### src/rtl/fft_stage_sched_if.sv
// Sample-RAM / twiddle-ROM / butterfly bus of the radix-2 FFT stage sequencer.
// master = sequencer side, slave = memory and butterfly side.
interface fft_stage_sched_if #(
    parameter int unsigned LOG2N   = 4,
    parameter int unsigned WORD_SZ = 32
);
    logic                 i_start;
    logic                 o_busy;
    logic                 o_done;
    logic [LOG2N-1:0]     o_stage;

    logic                 o_rd_en;
    logic [LOG2N-1:0]     o_rd_addr_a;
    logic [LOG2N-1:0]     o_rd_addr_b;
    logic [LOG2N-2:0]     o_tw_addr;
    logic [WORD_SZ-1:0]   i_rd_data_a;
    logic [WORD_SZ-1:0]   i_rd_data_b;
    logic [WORD_SZ-1:0]   i_tw_data;

    logic [WORD_SZ-1:0]   o_bf_A;
    logic [WORD_SZ-1:0]   o_bf_B;
    logic [WORD_SZ-1:0]   o_bf_twiddle;
    logic [WORD_SZ-1:0]   i_bf_A;
    logic [WORD_SZ-1:0]   i_bf_B;

    logic                 o_wr_en;
    logic [LOG2N-1:0]     o_wr_addr_a;
    logic [LOG2N-1:0]     o_wr_addr_b;
    logic [WORD_SZ-1:0]   o_wr_data_a;
    logic [WORD_SZ-1:0]   o_wr_data_b;

    modport master (
        input  i_start, i_rd_data_a, i_rd_data_b, i_tw_data, i_bf_A, i_bf_B,
        output o_busy, o_done, o_stage, o_rd_en, o_rd_addr_a, o_rd_addr_b, o_tw_addr,
               o_bf_A, o_bf_B, o_bf_twiddle,
               o_wr_en, o_wr_addr_a, o_wr_addr_b, o_wr_data_a, o_wr_data_b
    );

    modport slave (
        output i_start, i_rd_data_a, i_rd_data_b, i_tw_data, i_bf_A, i_bf_B,
        input  o_busy, o_done, o_stage, o_rd_en, o_rd_addr_a, o_rd_addr_b, o_tw_addr,
               o_bf_A, o_bf_B, o_bf_twiddle,
               o_wr_en, o_wr_addr_a, o_wr_addr_b, o_wr_data_a, o_wr_data_b
    );
endinterface

### src/rtl/fft_stage_sched.sv
// In-place radix-2 DIT FFT stage sequencer: one butterfly per cycle, read -> compute/write-back.
// Optional FFT_STAGE_SCHED_SCALE_EN halves each real/imag part on write-back (1/N overall).
module fft_stage_sched #(
    parameter int unsigned LOG2N    = 4,
    parameter int unsigned WORD_SZ  = 32,
    parameter int unsigned WORD_MID = 16
) (
    input  logic               i_CLK,
    input  logic               i_RST,
    fft_stage_sched_if.master  bus
);
    localparam int unsigned N      = 1 << LOG2N;
    localparam int unsigned HALF_N = N / 2;
    localparam int unsigned BF_W   = LOG2N - 1;
    localparam int unsigned TW_W   = LOG2N - 1;

    typedef enum logic [1:0] {
        S_IDLE  = 2'd0,
        S_RUN   = 2'd1,
        S_DRAIN = 2'd2,
        S_DONE  = 2'd3
    } state_t;

    state_t             state;
    state_t             state_nxt;
    logic [LOG2N-1:0]   stage;
    logic [LOG2N-1:0]   stage_nxt;
    logic [BF_W-1:0]    bfly;
    logic [BF_W-1:0]    bfly_nxt;

    logic               busy_d;
    logic               done_d;
    logic               rd_en_d;
    logic [LOG2N-1:0]   rd_addr_a_d;
    logic [LOG2N-1:0]   rd_addr_b_d;
    logic [TW_W-1:0]    tw_addr_d;

    logic               busy_q;
    logic               done_q;
    logic               rd_en_q;
    logic [LOG2N-1:0]   rd_addr_a_q;
    logic [LOG2N-1:0]   rd_addr_b_q;
    logic [TW_W-1:0]    tw_addr_q;
    logic               wr_en_q;
    logic [LOG2N-1:0]   wr_addr_a_q;
    logic [LOG2N-1:0]   wr_addr_b_q;

    // Upper-leg address: butterfly index with a zero bit inserted at position s.
    function automatic logic [LOG2N-1:0] pair_base(input logic [LOG2N-1:0] s,
                                                   input logic [BF_W-1:0]  b);
        logic [LOG2N-1:0] bx;
        logic [LOG2N-1:0] low_mask;
        bx       = LOG2N'(b);
        low_mask = (LOG2N'(1) << s) - LOG2N'(1);
        return ((bx & ~low_mask) << 1) | (bx & low_mask);
    endfunction

    function automatic logic [TW_W-1:0] tw_index(input logic [LOG2N-1:0] s,
                                                 input logic [BF_W-1:0]  b);
        logic [LOG2N-1:0] k;
        k = LOG2N'(b) & ((LOG2N'(1) << s) - LOG2N'(1));
        return TW_W'(k << (TW_W - 32'(s)));
    endfunction

    // Write-back word, optionally halving each signed real/imag part (floor).
    function automatic logic [WORD_SZ-1:0] wr_word(input logic [WORD_SZ-1:0] w);
        logic signed [WORD_MID-1:0] re;
        logic signed [WORD_MID-1:0] im;
        re = w[WORD_SZ-1 -: WORD_MID];
        im = w[WORD_MID-1:0];
`ifdef FFT_STAGE_SCHED_SCALE_EN
        return WORD_SZ'({re >>> 1, im >>> 1});
`else
        return WORD_SZ'({re, im});
`endif
    endfunction

    // State register
    always_ff @(posedge i_CLK) begin
        if (i_RST) begin
            state <= S_IDLE;
            stage <= '0;
            bfly  <= '0;
        end else begin
            state <= state_nxt;
            stage <= stage_nxt;
            bfly  <= bfly_nxt;
        end
    end

    // Next-state: N/2 issue cycles, one bubble per stage, then a done cycle
    always_comb begin
        state_nxt = state;
        stage_nxt = stage;
        bfly_nxt  = bfly;
        unique case (state)
            S_IDLE: begin
                if (bus.i_start) begin
                    state_nxt = S_RUN;
                    stage_nxt = '0;
                    bfly_nxt  = '0;
                end
            end
            S_RUN: begin
                if (bfly == BF_W'(HALF_N - 1)) begin
                    state_nxt = S_DRAIN;
                    bfly_nxt  = '0;
                end else begin
                    bfly_nxt = bfly + BF_W'(1);
                end
            end
            S_DRAIN: begin
                if (stage == LOG2N'(LOG2N - 1)) begin
                    state_nxt = S_DONE;
                end else begin
                    state_nxt = S_RUN;
                    stage_nxt = stage + LOG2N'(1);
                end
            end
            S_DONE: begin
                state_nxt = S_IDLE;
                stage_nxt = '0;
            end
            default: state_nxt = S_IDLE;
        endcase
    end

    // Output decode from the upcoming state so every control output is a flop
    always_comb begin
        busy_d      = 1'b0;
        done_d      = 1'b0;
        rd_en_d     = 1'b0;
        rd_addr_a_d = pair_base(stage_nxt, bfly_nxt);
        rd_addr_b_d = rd_addr_a_d + (LOG2N'(1) << stage_nxt);
        tw_addr_d   = tw_index(stage_nxt, bfly_nxt);
        unique case (state_nxt)
            S_RUN: begin
                busy_d  = 1'b1;
                rd_en_d = 1'b1;
            end
            S_DRAIN: busy_d = 1'b1;
            S_DONE: begin
                busy_d = 1'b1;
                done_d = 1'b1;
            end
            default: ;
        endcase
    end

    // Issue registers, and the one-cycle delayed copy used as write-back address
    always_ff @(posedge i_CLK) begin
        if (i_RST) begin
            busy_q      <= 1'b0;
            done_q      <= 1'b0;
            rd_en_q     <= 1'b0;
            rd_addr_a_q <= '0;
            rd_addr_b_q <= '0;
            tw_addr_q   <= '0;
            wr_en_q     <= 1'b0;
            wr_addr_a_q <= '0;
            wr_addr_b_q <= '0;
        end else begin
            busy_q  <= busy_d;
            done_q  <= done_d;
            rd_en_q <= rd_en_d;
            if (rd_en_d) begin
                rd_addr_a_q <= rd_addr_a_d;
                rd_addr_b_q <= rd_addr_b_d;
                tw_addr_q   <= tw_addr_d;
            end
            wr_en_q     <= rd_en_q;
            wr_addr_a_q <= rd_addr_a_q;
            wr_addr_b_q <= rd_addr_b_q;
        end
    end

    assign bus.o_busy       = busy_q;
    assign bus.o_done       = done_q;
    assign bus.o_stage      = stage;
    assign bus.o_rd_en      = rd_en_q;
    assign bus.o_rd_addr_a  = rd_addr_a_q;
    assign bus.o_rd_addr_b  = rd_addr_b_q;
    assign bus.o_tw_addr    = tw_addr_q;

    // Read data reaches the butterfly and its results return to RAM in the same cycle
    assign bus.o_bf_A       = bus.i_rd_data_a;
    assign bus.o_bf_B       = bus.i_rd_data_b;
    assign bus.o_bf_twiddle = bus.i_tw_data;

    assign bus.o_wr_en      = wr_en_q;
    assign bus.o_wr_addr_a  = wr_addr_a_q;
    assign bus.o_wr_addr_b  = wr_addr_b_q;
    assign bus.o_wr_data_a  = wr_word(bus.i_bf_A);
    assign bus.o_wr_data_b  = wr_word(bus.i_bf_B);

endmodule

### src/flat_wrapper.sv
// flat-port wrapper written by rule: the top's interface ports become plain ports
module fft_stage_sched_flat 
#(
    parameter int unsigned LOG2N    = 4,
    parameter int unsigned WORD_SZ  = 32,
    parameter int unsigned WORD_MID = 16
)
  (i_CLK, i_RST, bus_i_start, bus_i_rd_data_a, bus_i_rd_data_b, bus_i_tw_data, bus_i_bf_A, bus_i_bf_B, bus_o_busy, bus_o_done, bus_o_stage, bus_o_rd_en, bus_o_rd_addr_a, bus_o_rd_addr_b, bus_o_tw_addr, bus_o_bf_A, bus_o_bf_B, bus_o_bf_twiddle, bus_o_wr_en, bus_o_wr_addr_a, bus_o_wr_addr_b, bus_o_wr_data_a, bus_o_wr_data_b);
  fft_stage_sched_if #(.LOG2N(LOG2N), .WORD_SZ(WORD_SZ)) bus_i ();
  input  logic i_CLK;
  input  logic i_RST;
  input wire logic [$bits(bus_i.i_start)-1:0] bus_i_start;
  input wire logic [$bits(bus_i.i_rd_data_a)-1:0] bus_i_rd_data_a;
  input wire logic [$bits(bus_i.i_rd_data_b)-1:0] bus_i_rd_data_b;
  input wire logic [$bits(bus_i.i_tw_data)-1:0] bus_i_tw_data;
  input wire logic [$bits(bus_i.i_bf_A)-1:0] bus_i_bf_A;
  input wire logic [$bits(bus_i.i_bf_B)-1:0] bus_i_bf_B;
  output wire logic [$bits(bus_i.o_busy)-1:0] bus_o_busy;
  output wire logic [$bits(bus_i.o_done)-1:0] bus_o_done;
  output wire logic [$bits(bus_i.o_stage)-1:0] bus_o_stage;
  output wire logic [$bits(bus_i.o_rd_en)-1:0] bus_o_rd_en;
  output wire logic [$bits(bus_i.o_rd_addr_a)-1:0] bus_o_rd_addr_a;
  output wire logic [$bits(bus_i.o_rd_addr_b)-1:0] bus_o_rd_addr_b;
  output wire logic [$bits(bus_i.o_tw_addr)-1:0] bus_o_tw_addr;
  output wire logic [$bits(bus_i.o_bf_A)-1:0] bus_o_bf_A;
  output wire logic [$bits(bus_i.o_bf_B)-1:0] bus_o_bf_B;
  output wire logic [$bits(bus_i.o_bf_twiddle)-1:0] bus_o_bf_twiddle;
  output wire logic [$bits(bus_i.o_wr_en)-1:0] bus_o_wr_en;
  output wire logic [$bits(bus_i.o_wr_addr_a)-1:0] bus_o_wr_addr_a;
  output wire logic [$bits(bus_i.o_wr_addr_b)-1:0] bus_o_wr_addr_b;
  output wire logic [$bits(bus_i.o_wr_data_a)-1:0] bus_o_wr_data_a;
  output wire logic [$bits(bus_i.o_wr_data_b)-1:0] bus_o_wr_data_b;
  assign bus_i.i_start = bus_i_start;
  assign bus_i.i_rd_data_a = bus_i_rd_data_a;
  assign bus_i.i_rd_data_b = bus_i_rd_data_b;
  assign bus_i.i_tw_data = bus_i_tw_data;
  assign bus_i.i_bf_A = bus_i_bf_A;
  assign bus_i.i_bf_B = bus_i_bf_B;
  assign bus_o_busy = bus_i.o_busy;
  assign bus_o_done = bus_i.o_done;
  assign bus_o_stage = bus_i.o_stage;
  assign bus_o_rd_en = bus_i.o_rd_en;
  assign bus_o_rd_addr_a = bus_i.o_rd_addr_a;
  assign bus_o_rd_addr_b = bus_i.o_rd_addr_b;
  assign bus_o_tw_addr = bus_i.o_tw_addr;
  assign bus_o_bf_A = bus_i.o_bf_A;
  assign bus_o_bf_B = bus_i.o_bf_B;
  assign bus_o_bf_twiddle = bus_i.o_bf_twiddle;
  assign bus_o_wr_en = bus_i.o_wr_en;
  assign bus_o_wr_addr_a = bus_i.o_wr_addr_a;
  assign bus_o_wr_addr_b = bus_i.o_wr_addr_b;
  assign bus_o_wr_data_a = bus_i.o_wr_data_a;
  assign bus_o_wr_data_b = bus_i.o_wr_data_b;
  fft_stage_sched #(.LOG2N(LOG2N), .WORD_SZ(WORD_SZ), .WORD_MID(WORD_MID)) u_core (.i_CLK(i_CLK), .i_RST(i_RST), .bus(bus_i));
endmodule
### config.mk
export PLATFORM = ihp-sg13g2
export DESIGN_NAME = fft_stage_sched_flat
export DESIGN_NICKNAME = d
export VERILOG_FILES = /design/src/rtl/fft_stage_sched_if.sv /design/src/rtl/fft_stage_sched.sv /design/src/flat_wrapper.sv
export SDC_FILE = /design/constraint.sdc
export NUM_CORES = 1
export LEC_CHECK = 0
export BUFFER_PORTS_ARGS = -buffer_cell sg13g2_buf_2
export CORE_ASPECT_RATIO = 1.1
export CORE_MARGIN = 17
export CORE_UTILIZATION = 34
export CTS_CLUSTER_SIZE = 6
export DETAILED_ROUTE_END_ITERATION = 8
export PLACE_DENSITY = 0.8
export SLEW_MARGIN = 10
export SYNTH_ARGS = -nofsm -noshare
export SYNTH_HDL_FRONTEND = slang
export SYNTH_SLANG_ARGS = --single-unit
### constraint.sdc
create_clock -name i_CLK -period 1.6 [get_ports i_CLK]
set_input_delay 0.24 -clock i_CLK [delete_from_list [all_inputs] [get_ports i_CLK]]
set_output_delay 0.24 -clock i_CLK [all_outputs]
set_load 0.05 [all_outputs]
Yosys cells after proc, flatten, opt, wreduce, memory -nomap -nowiden
Index checks and enable logic that the tools add are counted.

$add $sub $neg: 6. $mul: 0. Divide/modulo/power cells: 0. Order comparisons: 0. Eq/ne operators: 8. Shifts and indexed selects: 2. Multiplexer cells: 13. Bitwise logic cells: 5. Reduce and logical (&&, ||, !) cells: 2.

Operators with widths (count): $shl 4x32->3 (1); $pmux 4 s3 (1); $and 3x4->4 (2); $eq 2x2->1 const B (4); $mux 4 (2); $pmux 2 s4 (1); $mux 2 (3); $mux 3 (2); $pmux 3 s2 (1); $sub 2x4->5 const A (1); $add 4x1->4 const B (1); $add 4x4->4 (1); $eq 2x1->1 const B (2); $eq 4x2->1 const B (1); $or 4x4->4 (1); $shl 1x4->4 const A (1); $sub 4x1->4 const B (1); $sub 4x2->4 const B (1); $add 3x1->3 const B (1); $and 3x3->3 (1); $eq 3x3->1 const B (1); $mux 1 (3); $not 3->3 (1); $reduce_or 3->1 (1); $logic_not 2->1 (1).

Register bits after elaboration: 32. Bits in latches: 0. RAM bits: 0. Bits in read-only memories: 0. Bits of input ports: 163. Output and inout bits: 187. Memories kept: 0.

Longest topological paths before layout
Gate-level depths: netlist of the first run.

Depth after elaboration: 9. Gate-level depth with buffers: 7. Mapped depth without buffers: 6.

Worst setup path after synthesis of the first run
Ideal clock, no wire load.

Kind: register to register. Start point: register u_core.stage[0] (netlist: u_core.bus.o_stage[0]). End point: register u_core.rd_addr_b_q[2] (netlist: u_core.bus.o_rd_addr_b[2]). Data arrival time: 1201 ps. Required time: 1471 ps. Path slack: 270 ps. Stages on the path, launching flop included: 8. Period minus slack after synthesis: 1330 ps. Cell sequence: dfrbpq_1 and2_1 buf_4 nand4_1 buf_4 and2_1 a221oi_1 a21oi_1.

Longest elaborated chain between the ends: 9. Elaborated cells between the ends (all ways): 16. Those cells by class: add/sub (3); eq/ne (2); shift (1); mux (6); bitwise (4).

Ends and longest elaborated chain: from (decl) (RTL line fft_stage_sched.sv:26) `logic [LOG2N-1:0] stage;`; from (signal assigned) (RTL line fft_stage_sched.sv:86) `stage <= stage_nxt;`; $add 4x1->4 / $eq 4x2->1 (equally long branches) (RTL line fft_stage_sched.sv:117, fft_stage_sched.sv:113); $mux 4 (RTL line fft_stage_sched.sv:113) `if (stage == LOG2N'(LOG2N - 1)) begin`; $pmux 4 s3 (RTL line fft_stage_sched.sv:96) `unique case (state)`; $shl 1x4->4 (RTL line fft_stage_sched.sv:54, fft_stage_sched.sv:134); $sub 4x2->4 (RTL line fft_stage_sched.sv:54) `low_mask = (LOG2N'(1) << s) - LOG2N'(1);`; $not 3->3 (RTL line fft_stage_sched.sv:55) `return ((bx & ~low_mask) << 1) | (bx & low_mask);`; $and 3x3->3 (RTL line fft_stage_sched.sv:55); $or 4x4->4 (RTL line fft_stage_sched.sv:55); $add 4x4->4 (RTL line fft_stage_sched.sv:134) `rd_addr_b_d = rd_addr_a_d + (LOG2N'(1) << stage_nxt);`; to (signal assigned) (RTL line fft_stage_sched.sv:168) `rd_addr_b_q <= rd_addr_b_d;`; to (decl) (RTL line fft_stage_sched.sv:42) `logic [LOG2N-1:0] rd_addr_b_q;`.

Several ways; a longest one is shown, not always the timed one. A chain may end at the register's enable or synchronous reset.

Worst setup path after layout of the first run
Start point: register u_core.state[0]. End point: register u_core.rd_addr_a_q[3] (netlist: u_core.bus.o_rd_addr_a[3]).

Longest elaborated chain between the ends: 7. Elaborated cells between the ends (all ways): 17. Those cells by class: add/sub (1); eq/ne (4); shift (1); mux (6); bitwise (4); reduce/logical (1).

Ends and longest elaborated chain: from (decl) (RTL line fft_stage_sched.sv:24) `state_t state;`; from (signal assigned) (RTL line fft_stage_sched.sv:85) `state <= state_nxt;`; $eq 2x2->1 / $logic_not 2->1 (equally long branches) (RTL line fft_stage_sched.sv:96); $pmux 4 s3 (RTL line fft_stage_sched.sv:96); $shl 1x4->4 (RTL line fft_stage_sched.sv:54); $sub 4x2->4 (RTL line fft_stage_sched.sv:54); $not 3->3 (RTL line fft_stage_sched.sv:55); $and 3x3->3 (RTL line fft_stage_sched.sv:55); $or 4x4->4 (RTL line fft_stage_sched.sv:55); to (signal assigned) (RTL line fft_stage_sched.sv:167) `rd_addr_a_q <= rd_addr_a_d;`; to (decl) (RTL line fft_stage_sched.sv:41) `logic [LOG2N-1:0] rd_addr_a_q;`.

Several ways; a longest one is shown, not always the timed one.

==> results of run 1 <==
[final cells by class]
type,instances,area (um2),share of cell area [%]
sequential,32,1570,45.5
multi-input combinational,121,1130,32.8
timing repair buffer,39,336,9.74
tie,32,232,6.74
clock buffer,9,131,3.79
inverter,9,49.0,1.42
[logic make-up (layout without fill, tap and decap cells)]
kind of cell,count (synthesis),count (layout),synth area share [%]
AOI/OAI and AO/OA,39,39,9.78
xor gates and xnor gates,2,2,0.725
buffers and inverters,176,57,32.5
DFF,32,32,39.1
other,1,32,0.181
and+or+nand+nor,80,80,17.7
[how the worst max path moves through the flow]
| stage | from | endpoint | slack (ns) | cells after the start |
|---|---|---|---|---|
| after floorplan | u_core.bus.o_stage[0] | u_core.bus.o_rd_addr_b[2] | 0.27 | 7 |
| after global placement | u_core.state[0] | u_core.bus.o_rd_addr_b[3] | 0.29 | 7 |
| after detailed placement | u_core.state[0] | u_core.bus.o_rd_addr_a[3] | 0.21 | 7 |
| after CTS | u_core.state[0] | u_core.bus.o_rd_addr_a[3] | 0.19 | 7 |
| after global routing | u_core.state[0] | u_core.bus.o_rd_addr_a[3] | 0.05 | 7 |
| final | u_core.state[0] | u_core.bus.o_rd_addr_a[3] | 0.18 | 7 |
[per-stage QoR]
stage	power, mW	util, %
floorplan	1.68	-
finish	1.67	30.5
CTS	1.68	30.5
detailed placement	1.30	29.3
global route	1.73	30.5
global placement	1.30	29.3
[worst max-delay path: stages, from the launching register on]
cell	delay, ns
dfrbpq_1	0.23
buf_1	0.11
nor2b_2	0.11
nand4_1	0.28
nand2b_1	0.24
buf_1	0.15
nand2_1	0.07
a21oi_1	0.09
[routing by layer]
| layer | vias up | share of wire (%) | global-route usage, % |
|---|---|---|---|
| Metal5 | - | 0.62 | 0.122 |
| Metal2 | 785 | 46 | 15.1 |
| Metal4 | 8 | 11 | 2.83 |
| Metal3 | 146 | 42 | 9.61 |
| Metal1 | 722 | - | - |
[placed cells by master (no fill, tap or decap), types with 4 or more instances in the layout]
cell type  Yosys  routed
nor2_1        13      13
a21oi_1       18      18
buf_2          1      29
inv_1          9       9
nand2b_1       6       6
o21ai_1        9       9
and2_1         9       9
a22oi_1        7       7
nand3_1        6       6
or2_1          4       4
nand2_1       14      14
dfrbpq_1      32      32
a221oi_1       4       4
nand4_1        4       4
buf_1        162      10
tiehi          1      32
nor2b_1       15      15
buf_4          3       9
[registers in the layout, summed over array words and instances (netlist names), 2 cells and up]
name                    flops
u_core.bus.o_wr_addr_b      4
u_core.bus.o_rd_addr_b      4
u_core.bus.o_wr_addr_a      4
u_core.bus.o_stage          4
u_core.state                2
u_core.bus.o_tw_addr        3
u_core.bus.o_rd_addr_a      4
u_core.bfly                 3
[report_power, final]
| group | switching (mW) | total, mW | internal (mW) |
|---|---|---|---|
| Sequential | 0.0122 | 1.14 | 1.12 |
| Combinational | 0.109 | 0.153 | 0.0441 |
| Clock | 0.176 | 0.382 | 0.205 |
| Total | 0.297 | 1.67 | 1.37 |
==> impl_metrics.ini, run 1 <==
[status]
outcome = finished clean

[yosys]
yosysTopAreaCell = dfrbpq_1
synthTopCellsByArea = dfrbpq_1 39%, buf_1 29%, a21oi_1 4.1%
synth_top_area_share_pct = 39.1
synthFlopType = dfrbpq_1
yosys_warnings = 1
synthCells = 330
synth_commonest_cells = 162 x buf_1, 32 x dfrbpq_1, 18 x a21oi_1
yosys.cell_types.count = 29
synth-seq-cells = 32
yosysSeqAreaShare_pct = 39.1
yosysMostFrequentCell = buf_1
synthesis.area_um2 = 4010
syn_avg_cell_area_um2 = 12.1

[timing]
setup_tns_ns = 0
finClkSkew_ns = 0.00494
fin_crit_sh_pct = 88.8
worst_pin_slew_ns = 0.263
drv_fanout = 0
slew_headroom_pct = 89.5
fmax_mhz = 704
report.final.hold_viol_count = 0
setup_violations = 0
final-max-slew-violation-count = 0
timing.hold.ws_ns = 0.205
fin_crit_ns = 1.42
worst_slack_ns = 0.179
rsz0062_at_grt = no

[floorplanning]
initial_core_util_pct = 35.4
io-pin-count = 350
rows = 29
tap-cell-count = 0
fp.dieH_um = 148
core_um2 = 11300
die_width_um = 137
dieArea_um2 = 20300

[pwr]
p_per_area_nw_per_um2 = 485
leakagePower_nw = 501
ir_worst_vdd_mv = 5.31

[clocking]
cts_tree = built
clkSinkCount = 32
clk_pin_slew_ns = 0.04
cts_setup_buffers = 0
hold_buffers = 0
cts_resized = 0
cts_buffers = 9
h-tree-depth = 3
clk_path_buf_depth = 2
cts_root_buf = buf_4
clkLatencyLatePin_ns = 0.22

[drt]
via_count = 1661
via_per_inst = 6.86
drtIter0Drc = 147
post_drt_wl_per_cell_um = 42.5
wl_metal4_um = 1130
firstDrtPassIters = 4
route.layer.metal2.wl_um = 4750
drc = 0
totalWireLength_um = 10300
ant_nets = 0
wl_metal3_um = 4330

[finish]
antennaDiodeCount = 0
final_area_um2 = 3450
fin_nets = 407
drive_above_1_share_pct = 16.5
nFillCells = 768
area_growth_pct = -14.0
instances_no_fill = 242

[global_routing]
track_usage_pct = 6.62
grt_pass1_wl_um = 14000
grt_pass1_vias = 1653
antenna_found_initial = 0
overflow = 0
grt_max_degree = 9

[placement]
numPortBuffers = 29
dpl.hpwl_um = 8540
gp_congestion = 0.617
dpl_cell_area_um2 = 3310
dp_cells = 233
dp_slack_ns = 0.207

[setup_path]
critical_path_peak_fanout = 8
worstPathArrival_ns = 1.50
r2r_setup_slack_ns = 0.18
rr_startpoint = u_core.state[0]
start_kind = flop
crit_required_ns = 1.68
ff2ff_path_depth = 7
cp-end-kind = flop
critical_path_class = flop to flop
r2r_end = u_core.bus.o_rd_addr_a[3]

[hold_path]
hold_path_class = input port to flop
min-delay-start = i_RST
min_delay_path_depth = 2
whs_endpoint = u_core.bfly[0]

[run]
maxCapViolations = 0
Power figures use the tool's default switching activity.
==> run 2, diff against run 1 <==
Settings changed: PLACE_DENSITY 0.8 to 0.89.
==> impl_metrics.ini, run 2 (same netlist as run 1, synthesis figures left out) <==
[timing]
worst_slack_ns = 0.228
slew_headroom_pct = 90.2
fin_crit_sh_pct = 85.7
report.final.hold_viol_count = 0
final-max-slew-violation-count = 0
fin_crit_ns = 1.37
worst_pin_slew_ns = 0.245
rsz0062_at_grt = no
timing.hold.ws_ns = 0.193
setup_tns_ns = 0
finClkSkew_ns = 0.00353
setup_violations = 0
fmax_mhz = 729
drv_fanout = 0

[finish]
final_area_um2 = 3440
area_growth_pct = -14.2
utilization_pct = 30.4
mostFrequentLayoutCells = 32 x dfrbpq_1, 32 x tiehi, 29 x buf_2
drive_above_1_share_pct = 16.6
nFillCells = 743
fin_nets = 406
antennaDiodeCount = 0

[clocking]
clk_pin_slew_ns = 0.04
cts_tree = built
cts_setup_buffers = 0
cts_resized = 0
h-tree-depth = 3
hold_buffers = 0
clkSinkCount = 32
clkLatencyLatePin_ns = 0.22
cts_buffers = 9
cts_root_buf = buf_4
clk_path_buf_depth = 2

[pwr]
p_sw_mw = 0.296
leakagePower_nw = 507
pwr-share-clk_pct = 22.7
swShare_pct = 17.7
ir_worst_vdd_mv = 3.89
p_int_mw = 1.37
comb_power_share_pct = 9.3
p_per_area_nw_per_um2 = 486
seq_power_share_pct = 68.0

[placement]
dpl_cell_area_um2 = 3310
numPortBuffers = 29
gp_congestion = 0.695
dpl.hpwl_um = 9630
dp_slack_ns = 0.250

[hold_path]
hold_path_class = input port to flop

[setup_path]
critical_path_class = flop to flop
critical_path_peak_fanout = 7
start_kind = flop
worstPathArrival_ns = 1.47
crit_required_ns = 1.70
cp-end-kind = flop

[floorplanning]
fp.dieH_um = 148
die_width_um = 137
core_um2 = 11300
initial_core_util_pct = 35.4
dieArea_um2 = 20300
io-pin-count = 350
rows = 29
tap-cell-count = 0

[drt]
post_drt_wl_per_cell_um = 48.2
firstDrtPassIters = 4
via_per_inst = 7.22
ant_nets = 0
drc = 0
totalWireLength_um = 11600
via_count = 1741
drtIter0Drc = 99

[status]
outcome = finished clean

[global_routing]
grt_pass1_wl_um = 15400
overflow = 0
grt_pass1_vias = 1636
antenna_found_initial = 0
grt_max_degree = 9
track_usage_pct = 7.56

[run]
maxCapViolations = 0
run 2: critical path, cell delays in order, from the launching register on:
cell and delay (ns):
dfrbpq_1 0.21, buf_1 0.13, nor2b_2 0.13, nand4_1 0.20
buf_1 0.17, and2_1 0.11, a221oi_1 0.20, a21oi_1 0.10
run 2: per-layer routing:
layer   vias to the layer above  track usage, %  wire, um
Metal3                      184            10.7      4780
Metal2                      828            16.7      5170
Metal4                        6            4.28      1650
Metal1                      723               -         -
Metal5                        -               0        24
run 2: path summary, 6_finish.rpt:
check,to,startpoint,cells past startpoint,slack [ns]
setup / recovery,u_core.bus.o_rd_addr_b[2],u_core.state[0],7,0.23
setup reg to reg,u_core.bus.o_rd_addr_b[2],u_core.state[0],7,0.23
hold / removal,u_core.bfly[2],i_RST,2,0.19
hold reg to reg,u_core.bus.o_wr_en,u_core.bus.o_rd_en,1,0.27
run 2: final cells by class:
cell class	count	area [um2]	area share, %
tie cells	32	232	6.75
inverters	9	49.0	1.42
repair buffers	38	328	9.55
multi-input cells	121	1130	32.9
clock buffers	9	131	3.80
flip-flops and latches	32	1570	45.6
run 2: through the flow:
stage	power, mW	instances
2_1_floorplan	1.68	361
3_3_place_gp	1.30	232
6_report	1.67	241
3_5_place_dp	1.30	232
5_1_grt	1.73	241
4_1_cts	1.68	241
run 2: power by group through the flow:
stage | logic, mW | clock network [mW] | registers [mW]
5_1_grt | 0.167 | 0.429 | 1.14
3_3_place_gp | 0.149 | 0 | 1.15
4_1_cts | 0.154 | 0.390 | 1.14
3_5_place_dp | 0.153 | 0 | 1.15
6_report | 0.155 | 0.379 | 1.14
2_1_floorplan | 0.486 | 0 | 1.19
==> run 3, diff against run 2 <==
Settings changed: BUFFER_PORTS_ARGS -buffer_cell sg13g2_buf_2 to -buffer_cell sg13g2_buf_4.
==> impl_metrics.ini, run 3 (same netlist as run 1, synthesis figures left out) <==
[placement]
dpl.hpwl_um = 9740
numPortBuffers = 29
gp_congestion = 0.695
dp_slack_ns = 0.220

[setup_path]
cp_cell_sequence = buf_1, or2_1, a22oi_1, nand2b_1, buf_1, a21oi_1, a21o_1
critPathMaxStageDelay_ns = 0.26
crit_slowest_cell = nand2b_1
crit_top_cell = buf_1
crit_path_start = u_core.state[1]
rr_startpoint = u_core.state[1]
ff2ff_path_depth = 7
cp-end-kind = flop
worstPathArrival_ns = 1.54
critical_path_cell_count = 7
cp_top_family = simple AND/OR/NAND/NOR gates
cp-endpoint = u_core.bus.o_rd_addr_a[1]
crit_required_ns = 1.70
critical_path_class = flop to flop
worst-path-buf-inv = 2
critical_path_peak_fanout = 8
start_kind = flop
r2r_setup_slack_ns = 0.16
r2r_end = u_core.bus.o_rd_addr_a[1]

[drt]
ant_nets = 0
drtIter0Drc = 134
via_per_inst = 7.23
wl_metal4_um = 1860
wl_metal3_um = 4880
route.layer.metal2.wl_um = 5040
totalWireLength_um = 11800
drc = 0
firstDrtPassIters = 5
via_count = 1734
post_drt_wl_per_cell_um = 49.2

[clocking]
cts_tree = built
clk_path_buf_depth = 2
clkLatencyLatePin_ns = 0.21
cts_buffers = 9
cts_setup_buffers = 0
h-tree-depth = 3
clkSinkCount = 32
cts_resized = 0
clk_pin_slew_ns = 0.04
hold_buffers = 0
cts_root_buf = buf_4

[floorplanning]
dieArea_um2 = 20300
fp.dieH_um = 148
initial_core_util_pct = 35.4
io-pin-count = 350
core_um2 = 11300
tap-cell-count = 0
die_width_um = 137
rows = 29

[global_routing]
grt_pass1_vias = 1670
grt_pass1_wl_um = 15900
grt_max_degree = 9
overflow = 0
track_usage_pct = 7.81
antenna_found_initial = 0

[timing]
fin_crit_ns = 1.44
worst_pin_slew_ns = 0.219
fin_crit_sh_pct = 90.2
rsz0062_at_grt = no
worst_slack_ns = 0.156
report.final.hold_viol_count = 0
final-max-slew-violation-count = 0
setup_violations = 0
finClkSkew_ns = 0.00302
setup_tns_ns = 0
slew_headroom_pct = 91.3
timing.hold.ws_ns = 0.202
drv_fanout = 0
fmax_mhz = 693

[finish]
fin_nets = 405
antennaDiodeCount = 0
drive_above_1_share_pct = 16.7
area_growth_pct = -10.4
final_common_cell = buf_4
nFillCells = 746
mostFrequentLayoutCells = 38 x buf_4, 32 x dfrbpq_1, 32 x tiehi

[pwr]
p_per_area_nw_per_um2 = 469
ir_worst_vdd_mv = 3.05
power_mw = 1.68
leakagePower_nw = 501

[hold_path]
hold_path_class = input port to flop

[run]
maxCapViolations = 0

[status]
outcome = finished clean
==> run 3: changes by cell type in the layout (fill, tap and decap cells not counted), sizes merged <==
cell,previous run,this run
buf,47,46
==> run 3: power breakdown <==
part           internal, mW  switching, mW
Clock                 0.205          0.169
Sequential             1.12         0.0128
Combinational        0.0579          0.112
==> run 3: metal layers <==
| layer | share of wire (%) | GRT usage (%) | vias up |
|---|---|---|---|
| Metal3 | 41 | 11.1 | 208 |
| Metal1 | - | - | 721 |
| Metal4 | 16 | 4.56 | 7 |
| Metal2 | 43 | 17.0 | 798 |
| Metal5 | 0.25 | 0 | - |
==> run 3: through the flow <==
step	utilization, %	cells	area [um2]
after floorplan	-	361	4230
after global placement	30.6	231	3460
after detailed placement	30.6	231	3460
after CTS	31.7	240	3590
after global routing	31.7	240	3590
final	31.7	240	3590
==> run 3: layout make-up <==
class / count / area, um2 / share of cell area, %
Clock buffer: 9 / 131 / 3.64
Tie cell: 32 / 232 / 6.47
Multi-Input combinational cell: 121 / 1130 / 31.5
Inverter: 9 / 49.0 / 1.37
Timing Repair Buffer: 37 / 479 / 13.3
Sequential cell: 32 / 1570 / 43.7
==> run 3: worst min path at each step <==
stage	start	endpoint	slack (ns)	cells past startpoint
2_1_floorplan	i_RST	u_core.bus.o_wr_addr_b[1]	0.30	1
3_3_place_gp	u_core.bus.o_rd_en	u_core.bus.o_wr_en	0.27	1
4_1_cts	i_RST	u_core.bfly[0]	0.18	2
6_report	i_RST	u_core.bfly[0]	0.20	2
3_5_place_dp	u_core.bus.o_rd_en	u_core.bus.o_wr_en	0.27	1
5_1_grt	i_RST	u_core.bfly[0]	0.17	2
